`config.mk`:
```
export PLATFORM = asap7
export DESIGN_NAME = fetch_if_id_stage
export DESIGN_NICKNAME = d
export VERILOG_FILES = /design/src/rtl/fetch_if_id_stage.sv
export SDC_FILE = /design/constraint.sdc
export NUM_CORES = 1
export LEC_CHECK = 0
export ABC_CLOCK_PERIOD_IN_PS = 280
export BUFFER_PORTS_ARGS = -buffer_cell BUFx2_ASAP7_75t_R
export CORE_ASPECT_RATIO = 1.75
export CORE_MARGIN = 1
export CORE_UTILIZATION = 45
export CORNER = BC
export CTS_BUF_LIST = BUFx2_ASAP7_75t_R BUFx4_ASAP7_75t_R BUFx8_ASAP7_75t_R
export DETAILED_ROUTE_END_ITERATION = 8
export PLACE_DENSITY = 0.76
export SYNTH_ARGS = -nofsm -noshare
export SYNTH_HDL_FRONTEND = slang
export SYNTH_SLANG_ARGS = --single-unit
```
`constraint.sdc`:
```
# times in ps, capacitances in fF
create_clock -name clk -period 280 [get_ports clk]
set_input_delay 42 -clock clk [delete_from_list [all_inputs] [get_ports clk]]
set_output_delay 42 -clock clk [all_outputs]
set_load 0.5 [all_outputs]
```
`src/rtl/fetch_if_id_stage.sv`:
```
// Instruction-fetch stage with IF/ID pipeline register for the COEN122 core.
// Issues req/ack fetches, latches {pc, instr}, and handles stall, flush and a one-entry hold buffer.
module fetch_if_id_stage #(
  parameter int              PC_W     = 32,
  parameter logic [PC_W-1:0] RESET_PC = '0,
  parameter int              PC_STEP  = 1
) (
  input  logic            clk,
  input  logic            rst,
  output logic            imem_req,
  output logic [PC_W-1:0] imem_addr,
  input  logic [31:0]     imem_rdata,
  input  logic            imem_ack,
  input  logic            stall_id,
  input  logic            redirect,
  input  logic [PC_W-1:0] redirect_pc,
  output logic            id_valid,
  output logic [PC_W-1:0] id_pc,
  output logic [31:0]     id_instr,
  output logic [3:0]      id_opcode,
  output logic [5:0]      id_rd,
  output logic [5:0]      id_rs,
  output logic [5:0]      id_rt,
  output logic [11:0]     id_imm12
);

  localparam logic [1:0] S_IDLE  = 2'd0;
  localparam logic [1:0] S_FETCH = 2'd1;
  localparam logic [1:0] S_HOLD  = 2'd2;
  localparam logic [1:0] S_DRAIN = 2'd3;

  logic [1:0]      state_q, state_d;
  logic [PC_W-1:0] fetch_addr_q, fetch_addr_d;
  logic [PC_W-1:0] target_q, target_d;
  logic [PC_W-1:0] buf_pc_q, buf_pc_d;
  logic [31:0]     buf_instr_q, buf_instr_d;
  logic            id_valid_q, id_valid_d;
  logic [PC_W-1:0] id_pc_q, id_pc_d;
  logic [31:0]     id_instr_q, id_instr_d;
  logic [PC_W-1:0] pc_inc;

  assign pc_inc = fetch_addr_q + PC_W'(PC_STEP);

  always_comb begin
    state_d      = state_q;
    fetch_addr_d = fetch_addr_q;
    target_d     = target_q;
    buf_pc_d     = buf_pc_q;
    buf_instr_d  = buf_instr_q;
    id_valid_d   = id_valid_q;
    id_pc_d      = id_pc_q;
    id_instr_d   = id_instr_q;
    case (state_q)
      S_IDLE: state_d = S_FETCH;
      S_FETCH: begin
        // Flush beats stall; an un-acked request must keep its address until it drains.
        if (redirect) begin
          id_valid_d = 1'b0;
          if (imem_ack) begin
            fetch_addr_d = redirect_pc;
          end else begin
            target_d = redirect_pc;
            state_d  = S_DRAIN;
          end
        end else if (imem_ack) begin
          fetch_addr_d = pc_inc;
          if (!stall_id) begin
            id_valid_d = 1'b1;
            id_pc_d    = fetch_addr_q;
            id_instr_d = imem_rdata;
          end else begin
            buf_pc_d    = fetch_addr_q;
            buf_instr_d = imem_rdata;
            state_d     = S_HOLD;
          end
        end else if (!stall_id) begin
          id_valid_d = 1'b0;
        end
      end
      S_HOLD: begin
        if (redirect) begin
          fetch_addr_d = redirect_pc;
          id_valid_d   = 1'b0;
          state_d      = S_FETCH;
        end else if (!stall_id) begin
          id_valid_d = 1'b1;
          id_pc_d    = buf_pc_q;
          id_instr_d = buf_instr_q;
          state_d    = S_FETCH;
        end
      end
      S_DRAIN: begin
        id_valid_d = 1'b0;
        if (imem_ack) begin
          fetch_addr_d = redirect ? redirect_pc : target_q;
          state_d      = S_FETCH;
        end else if (redirect) begin
          target_d = redirect_pc;
        end
      end
      default: state_d = S_IDLE;
    endcase
  end

  always_ff @(posedge clk) begin
    if (rst) begin
      state_q      <= S_IDLE;
      fetch_addr_q <= RESET_PC;
      target_q     <= '0;
      buf_pc_q     <= '0;
      buf_instr_q  <= '0;
      id_valid_q   <= 1'b0;
      id_pc_q      <= '0;
      id_instr_q   <= '0;
    end else begin
      state_q      <= state_d;
      fetch_addr_q <= fetch_addr_d;
      target_q     <= target_d;
      buf_pc_q     <= buf_pc_d;
      buf_instr_q  <= buf_instr_d;
      id_valid_q   <= id_valid_d;
      id_pc_q      <= id_pc_d;
      id_instr_q   <= id_instr_d;
    end
  end

  assign imem_req  = (state_q == S_FETCH) || (state_q == S_DRAIN);
  assign imem_addr = fetch_addr_q;
  assign id_valid  = id_valid_q;
  assign id_pc     = id_pc_q;
  assign id_instr  = id_instr_q;
  assign id_opcode = id_instr_q[31:28];
  assign id_rd     = id_instr_q[27:22];
  assign id_rs     = id_instr_q[21:16];
  assign id_rt     = id_instr_q[15:10];
  assign id_imm12  = id_instr_q[11:0];

endmodule

```
==> summary.txt, run 1 <==
Global route
  • Global-route wire length before repair: 4870 um
  • Gr usage total: 9.55%
  • Largest net degree at the start of global routing: 83
  • M2 Track Usage GR: 21.5%
  • Vias in the first global route: 9431
  • Global route hottest layer: M2
  • Gr ovfl total: 0
  • M3 Use GR: 19.5%
  • M4 track demand over resource: 2.59%

STA
  • Hold WS: 10.1 ps
  • F_max: 3850 MHz
  • Period utilization: 92.8%
  • Setup TNS: 0 ps
  • Final setup viols: 0
  • Final min period: 260 ps
  • Worst-Margin Slew: 155 ps
  • Slew HR: 51.7%
  • Hold Fails Final Rpt: 0
  • Worst Clk Skew: 4.06 ps
  • RSZ-0062 raised after global routing: no
  • Slew Viols, Final: 0

Min path
  • Hold Path Class: input port to register

Run status
  • Status: completed

Clock network
  • Clock Tree Buf Depth: 2
  • H-Tree Depth: 4
  • Clk sink count: 195
  • Num CTS Buffers: 17
  • Hold_buf cts: 0
  • Post-CTS Resized: 0
  • CTS tree: built
  • Root buffer cell: BUFx8
  • Reg clk slew, reported paths: 17 ps
  • Post-CTS Repair Setup Buffers: 0
  • Later-pin clock latency in the skew report: 51 ps

Setup path
  • Crit Path Class: register to register
  • Crit-path max FO: 10
  • Buf/Inv on CP: 0
  • Family with the most delay on the worst path: simple AND/OR/NAND/NOR gates
  • Worst EP required: 326 ps
  • Critical-path cell list: OR5x1 -> OR4x1 -> OR3x1 -> OA211x2 -> OA21x2
  • Startpoint types: register
  • Crit path largest cell delay: 62 ps
  • Crit path DAT: 306 ps
  • Crit. End Element: register
  • Slowest CP cell: OR4x1

Flow run
  • Maxcap violations: 0

Power
  • Cell Pwr Density: 14000 nW/um2
  • Maximum vdd drop: 4.90 mV
  • Leak: 93.2 nW
  • Design Power: 0.00224 W

Yosys
  • FFs w/ async S/R, synth: 0%
  • Synth cell types: 36
  • Synth Area per Inst: 0.133 um2
  • Dominant synthesized flop cell: DFFHQNx1
  • Top-area cell type share of the netlist area: 40.0%
  • Area leader, netlist: DFFHQNx1
  • Register bit total from synthesis: 195
  • Register area share after synthesis: 40.0%
  • Number of nets produced by synthesis: 1139
  • Synthesized cell area: 142 um2
  • Synth warn: 1
  • Mapped Cells: 1070
  • Top cells by area, synth: DFFHQNx1, OA211x2, NAND2x1

Routing
  • Initial drt markers: 258
  • DRC: 0
  • Post-DR wirelength/cell: 2.28 um
  • Final wirelength: 3120 um
  • DR pass1 iterations: 4
  • Post-route ant nets: 0
  • Vias: 10300
  • Avg Vias per Cell: 7.54

Place
  • Final HPWL DP: 2180 um
  • Routability Congestion: 0.535
  • IO Port Bufs: 200

Die
  • Die X: 15.4 um
  • Core area: 311 um2
  • Die Footprint: 394 um2
  • Row count: 86
  • Initial Util: 45.7%
  • I/O pin total: 201
  • Die H: 25.5 um

Final layout
  • Area growth from synthesis to layout: 12.3%
  • Share of post-route cells with drive strength above 1: 41.1%
  • Number of diodes: 0
  • Fin nets: 1255
[routing by layer]
metal	up-vias	wire length [um]
M4	88	266
M6	0	0
M5	0	90
M1	3987	-
M3	622	1550
M2	5621	1210
M7	-	0
[cells in the mapped netlist (7+ instances only)]
library cell  count
DFFHQNx1        195
OA211x2         172
NAND2x1         145
INVx1           127
BUFx2           123
AOI211x1         69
AO21x1           54
OA21x2           32
OR3x1            26
AND3x1           15
AOI221x1         11
OAI21x1          11
OR4x1            11
AND2x2            9
AO221x1           9
NOR2x1            7
[cells in the final DEF (no fill, tap or decap), drive strengths merged, types with 7 or more instances in the layout]
cell type and n:
NOR2 7, AND3 15, AO21 54, OA21 32
INV 135, AND2 9, OA211 172, AOI211 69
AO221 9, OR4 11, OR3 27, BUF 250
DFFHQN 195, AOI221 11, NAND2 145, OAI21 11
[power by group]
part / switching [W] / leakage [nW] / total (W) / internal (W)
sequential: 0.0000437 / 31.9 / 0.00116 / 0.00112
clock: 0.000374 / 3.74 / 0.000737 / 0.000363
combinational: 0.000168 / 57.5 / 0.000336 / 0.000168
[per-stage QoR]
step | cells | utilization, % | worst slack, ps | cell area (um2)
global route | 1369 | 51.3 | 18.4 | 160
CTS | 1369 | 51.3 | 23.3 | 160
detailed placement | 1339 | 49.9 | 25.9 | 155
finish | 1369 | 51.3 | 20.1 | 160
floorplan | 1070 | - | 61.9 | 142
global placement | 1339 | 49.9 | 28.4 | 155
[cells by family (layout without fill, tap and decap cells)]
| kind of cell | count (synthesis) | after routing | share of synthesized area (%) |
|---|---|---|---|
| compound gates | 384 | 384 | 34.4 |
| buf+inv | 258 | 385 | 10.8 |
| simple gates | 232 | 232 | 14.7 |
| flops | 195 | 195 | 40.0 |
| xor+xnor | 1 | 1 | 0.113 |
[layout make-up]
type / instances / area (um2)
clock buffer: 23 / 3.82
inverter: 128 / 5.63
clock inverter: 7 / 0.612
sequential: 195 / 56.9
multi-input combinational: 617 / 70.0
tap: 172 / 5.02
timing repair buffer: 227 / 17.6
fill: 1534 / 151
[final timing paths]
check,startpoint,end,slack [ps],cells after the start
hold reg to reg,id_pc[2],id_pc[2],40,1
hold / removal,redirect_pc[22],target_q[22],10,2
setup reg to reg,imem_addr[1],imem_addr[29],20,5
setup / recovery,imem_addr[1],imem_addr[29],20,5
[sequential cells by signal (all words and copies together) (netlist names)]
| name | count |
|---|---|
| buf_instr_q | 32 |
| buf_pc_q | 32 |
| id_instr | 32 |
| id_pc | 32 |
| imem_addr | 32 |
| target_q | 32 |
| state_q | 2 |
| id_valid | 1 |
Note: power is estimated with default switching activity, not from simulation.
==> run 2, diff against run 1 <==
--- a/config.mk
+++ b/config.mk
@@ -13,7 +13,7 @@
 export CORNER = BC
 export CTS_BUF_LIST = BUFx2_ASAP7_75t_R BUFx4_ASAP7_75t_R BUFx8_ASAP7_75t_R
 export DETAILED_ROUTE_END_ITERATION = 8
-export PLACE_DENSITY = 0.76
+export PLACE_DENSITY = 0.68
 export SYNTH_ARGS = -nofsm -noshare
 export SYNTH_HDL_FRONTEND = slang
 export SYNTH_SLANG_ARGS = --single-unit
==> run 2 against run 1 <==
Effect of this change:
- flip-flop and latch count is the same
- sequential share of layout area is 0.48 points lower
- combinational power hardly changed
- sequential power barely moved
- global-route usage is 0.31 points higher
- non-clock buffer count rose by 11
- die area is the same
- worst setup slack better by 8.4 ps
- critical path type unchanged
- largest cell class unchanged
==> summary.txt, run 2 (synthesized netlist as in run 1, its figures left out) <==
Run status
  • Status: completed

Power
  • Cell Pwr Density: 13900 nW/um2
  • Clock network fraction of design power: 33.2%
  • Design Power: 0.00225 W
  • Maximum vdd drop: 4.82 mV
  • Comb pwr share: 15.0%
  • Sw frac: 28.6%
  • Sw Pwr: 0.000644 W
  • Pint: 0.00160 W
  • Sequential power share: 51.8%
  • Leak: 95.5 nW

Clock network
  • Clk sink count: 195
  • Later-pin clock latency in the skew report: 53 ps
  • Root buffer cell: BUFx8
  • Reg clk slew, reported paths: 17 ps
  • Hold_buf cts: 0
  • CTS tree: built
  • Clock Tree Buf Depth: 2
  • H-Tree Depth: 4
  • Post-CTS Resized: 0
  • Num CTS Buffers: 17
  • Post-CTS Repair Setup Buffers: 0

Routing
  • Avg Vias per Cell: 7.56
  • Post-DR wirelength/cell: 2.33 um
  • Vias: 10400
  • Initial drt markers: 320
  • Post-route ant nets: 0
  • DRC: 0
  • DR pass1 iterations: 3
  • Final wirelength: 3220 um

Final layout
  • Area growth from synthesis to layout: 13.8%
  • Post-Layout Cell Count: 1382
  • Commonest non-fill, non-tap cell in the layout: BUFx2
  • Number of diodes: 0
  • Fin nets: 1266
  • Utilization after layout: 52.0%
  • Commonest cells after routing, fill and taps aside: BUFx2, DFFHQNx1, OA211x2, NAND2x1, INVx1
  • Share of post-route cells with drive strength above 1: 41.7%

STA
  • Final setup viols: 0
  • Setup TNS: 0 ps
  • Worst-Margin Slew: 159 ps
  • F_max: 3980 MHz
  • Final min period: 251 ps
  • Hold WS: 9.35 ps
  • Period utilization: 89.8%
  • Worst Clk Skew: 5.93 ps
  • Slew Viols, Final: 0
  • Hold Fails Final Rpt: 0
  • RSZ-0062 raised after global routing: no
  • Slew HR: 50.4%

Die
  • Die H: 25.5 um
  • Core area: 311 um2
  • Initial Util: 45.7%
  • Die Footprint: 394 um2
  • I/O pin total: 201
  • Row count: 86
  • Die X: 15.4 um

Setup path
  • Flop-to-flop setup slack: 29 ps
  • Startpoint types: register
  • Crit path DAT: 287 ps
  • Worst EP required: 316 ps
  • Worst Setup SP: state_q[1]
  • Crit. End Element: register
  • R2R Path End: id_pc[29]
  • Reg-to-Reg Start: state_q[1]
  • Worst Reg-to-Reg Cells: 6
  • Crit Path Class: register to register
  • Crit-path max FO: 22

Global route
  • Global-route wire length before repair: 5050 um
  • Gr usage total: 9.85%
  • Largest net degree at the start of global routing: 83
  • Gr ovfl total: 0
  • Vias in the first global route: 9720

Min path
  • Hold Path Class: input port to register
  • WHS Endpoint: buf_instr_q[6]
  • HP Start: imem_rdata[6]
  • WHS Path Cells: 2

Place
  • Final HPWL DP: 2260 um
  • Placed cell count: 1350
  • IO Port Bufs: 200
  • Routability Congestion: 0.539

Flow run
  • Maxcap violations: 0
## run 2: worst max-delay path by stage
stage               cells after the start            end
finish                                  6      id_pc[29]
global route                            6      id_pc[29]
CTS                                     6      id_pc[29]
detailed placement                      6      id_pc[24]
global placement                        6      id_pc[26]
floorplan                               7  imem_addr[29]
## run 2: critical path, cell delays in order (launching register included)
cell,delay [ps]
DFFHQNx1,54
INVx1,31
AND2x2,28
OA21x2,34
BUFx3,34
OA211x2,32
AOI211x1,11
## run 2: cell type report
class	count	area [um2]
Fill cell	1603	149
Multi-Input combinational cell	617	70.0
Sequential cell	195	56.9
Timing Repair Buffer	238	19.0
Inverter	128	5.63
Tap cell	172	5.02
Clock buffer	17	2.97
Clock inverter	15	2.35
## run 2: power by group through the flow
stage,clock network [W],registers (W),logic (W)
final,0.000747,0.00116,0.000336
after global routing,0.000785,0.00117,0.000354
after CTS,0.000757,0.00116,0.000338
after detailed placement,0,0.00120,0.000337
after global placement,0,0.00120,0.000336
after floorplan,0,0.00119,0.000251
## run 2: metal layers
layer	vias up	track usage, %	wire length, um
M2	5778	21.9	1270
M5	0	2.68	86
M3	575	20.5	1610
M1	4011	-	-
M6	0	0	0
M7	-	0	0
M4	78	2.76	254
## run 2: per-stage QoR
step | setup WS, ps | instance area, um2
6_report | 28.5 | 162
5_1_grt | 22.7 | 162
4_1_cts | 33.8 | 162
3_5_place_dp | 42.4 | 156
3_3_place_gp | 45.2 | 156
2_1_floorplan | 61.9 | 142
==> run 3, diff against run 2 <==
--- a/config.mk
+++ b/config.mk
@@ -5,7 +5,7 @@
 export SDC_FILE = /design/constraint.sdc
 export NUM_CORES = 1
 export LEC_CHECK = 0
-export ABC_CLOCK_PERIOD_IN_PS = 280
+export ABC_CLOCK_PERIOD_IN_PS = 299
 export BUFFER_PORTS_ARGS = -buffer_cell BUFx2_ASAP7_75t_R
 export CORE_ASPECT_RATIO = 1.75
 export CORE_MARGIN = 1
==> constraint.sdc (replaced) <==
# times in ps, capacitances in fF
create_clock -name clk -period 299 [get_ports clk]
set_input_delay 14.95 -clock clk [delete_from_list [all_inputs] [get_ports clk]]
set_output_delay 14.95 -clock clk [all_outputs]
set_load 0.5 [all_outputs]
==> run 3 against run 2 <==
Effect of this change:
- worst hold slack worse by 7.7 ps
- routed wire length increased by 1.5%
- critical path depth decreased by 1
- power is 5.3% lower
- final area up 4.3%
- die area did not move
- global-route usage up 0.092 points
- flip-flop and latch count unchanged
- cell count is 8.2% higher
- utilization grew 2.2 points
- clock power shrank 7.5%
- highest routed layer unchanged
==> summary.txt, run 3 (synthesized netlist as in run 1, its figures left out) <==
Final layout
  • Number of diodes: 0
  • Fin nets: 1380
  • Area growth from synthesis to layout: 18.7%
  • Share of post-route cells with drive strength above 1: 46.8%
  • Utilization after layout: 54.2%
  • Commonest non-fill, non-tap cell in the layout: BUFx2
  • Commonest cells after routing, fill and taps aside: BUFx2, DFFHQNx1, OA211x2, NAND2x1, INVx1
  • Post-layout instance area: 169 um2

Global route
  • Gr ovfl total: 0
  • Global-route wire length before repair: 5110 um
  • Largest net degree at the start of global routing: 83
  • Vias in the first global route: 10000
  • Gr usage total: 9.95%

STA
  • Worst-Margin Slew: 202 ps
  • Worst Clk Skew: 6.60 ps
  • RSZ-0062 raised after global routing: no
  • PnR worst setup slack: 26.0 ps
  • Slew HR: 36.8%
  • Slew Viols, Final: 0
  • Final min period: 273 ps
  • Setup TNS: 0 ps
  • Hold WS: 1.60 ps
  • Period utilization: 91.3%
  • Final setup viols: 0
  • F_max: 3660 MHz
  • Hold Fails Final Rpt: 0

Setup path
  • Crit. End Element: register
  • Crit Path Class: register to register
  • Reg-to-Reg Start: state_q[1]
  • R2R Path End: id_instr[10]
  • Startpoint types: register
  • Worst Reg-to-Reg Cells: 5
  • Crit path DAT: 309 ps
  • Crit-path max FO: 64
  • Flop-to-flop setup slack: 26 ps
  • Worst EP required: 335 ps

Min path
  • HP Start: redirect_pc[15]
  • WHS Path Cells: 5
  • Hold Path Class: input port to register
  • WHS Endpoint: imem_addr[15]

Run status
  • Status: completed

Die
  • Row count: 86
  • I/O pin total: 201
  • Die H: 25.5 um
  • Initial Util: 45.7%
  • Die Footprint: 394 um2
  • Core area: 311 um2
  • Die X: 15.4 um

Power
  • Pint: 0.00153 W
  • Comb pwr share: 16.2%
  • Sw frac: 28.0%
  • Sw Pwr: 0.000595 W
  • Cell Pwr Density: 12600 nW/um2
  • Clock network fraction of design power: 32.5%
  • Sequential power share: 51.3%
  • Leak: 98.3 nW
  • Maximum vdd drop: 4.75 mV

Clock network
  • Later-pin clock latency in the skew report: 53 ps
  • Clk sink count: 195
  • Root buffer cell: BUFx8
  • Post-CTS Repair Setup Buffers: 0
  • Clock Tree Buf Depth: 2
  • Reg clk slew, reported paths: 16 ps
  • CTS tree: built
  • Num CTS Buffers: 17
  • H-Tree Depth: 4

Routing
  • Final wirelength: 3270 um
  • Post-DR wirelength/cell: 2.18 um
  • DRC: 0
  • Initial drt markers: 265
  • DR pass1 iterations: 4
  • Post-route ant nets: 0
  • Vias: 10900
  • Avg Vias per Cell: 7.26

Place
  • DP Area: 155 um2
  • Final HPWL DP: 2180 um
  • IO Port Bufs: 200
  • Routability Congestion: 0.527
  • Post-place setup slack: 43.0 ps

Flow run
  • Maxcap violations: 0
## run 3: power by group through the flow
| stage | registers [W] | clock network, W | logic [W] |
|---|---|---|---|
| 2_1_floorplan | 0.00112 | 0 | 0.000235 |
| 4_1_cts | 0.00109 | 0.000701 | 0.000347 |
| 3_3_place_gp | 0.00112 | 0 | 0.000308 |
| 3_5_place_dp | 0.00112 | 0 | 0.000309 |
| 5_1_grt | 0.00109 | 0.000729 | 0.000362 |
| 6_report | 0.00109 | 0.000691 | 0.000346 |
## run 3: per-layer routing
layer	routed length, um	GRT usage, %
M2	1290	22.5
M3	1640	20.8
M4	251	2.36
M5	81	2.58
M6	0	0
M7	0	0
## run 3: stage by stage
stage               power [W]  instances
floorplan             0.00135       1070
global placement      0.00143       1336
detailed placement    0.00143       1336
CTS                   0.00214       1496
global route          0.00219       1496
finish                0.00213       1496
## run 3: worst max path at each step
stage | slack [ps] | end | startpoint | cells after the start
after floorplan | 81 | imem_addr[29] | imem_addr[3] | 7
after global placement | 43 | id_instr[4] | state_q[1] | 5
after detailed placement | 43 | id_instr[3] | state_q[1] | 5
after CTS | 36 | id_instr[8] | state_q[1] | 5
after global routing | 16 | id_pc[27] | state_q[1] | 5
final | 26 | id_instr[10] | state_q[1] | 5
## run 3: final cells by class
| type | count | area [um2] |
|---|---|---|
| fill | 1628 | 142 |
| multi-input combinational | 617 | 70.0 |
| sequential | 195 | 56.9 |
| timing repair buffer | 352 | 26.5 |
| inverter | 128 | 5.63 |
| tap | 172 | 5.02 |
| clock buffer | 18 | 3.15 |
| clock inverter | 14 | 1.49 |
## run 3: worst max-delay path, cell delays in order (launching register included)
cell and delay [ps]:
DFFHQNx1 55, INVx1 25, AND2x2 26, OA21x2 58
OA211x2 60, AOI211x1 11
## run 3: what timing repair did
item                      4_1_cts  5_1_grt
hold buffers                  128        0
resized for setup               0        0
hold endpoints to repair      115        0
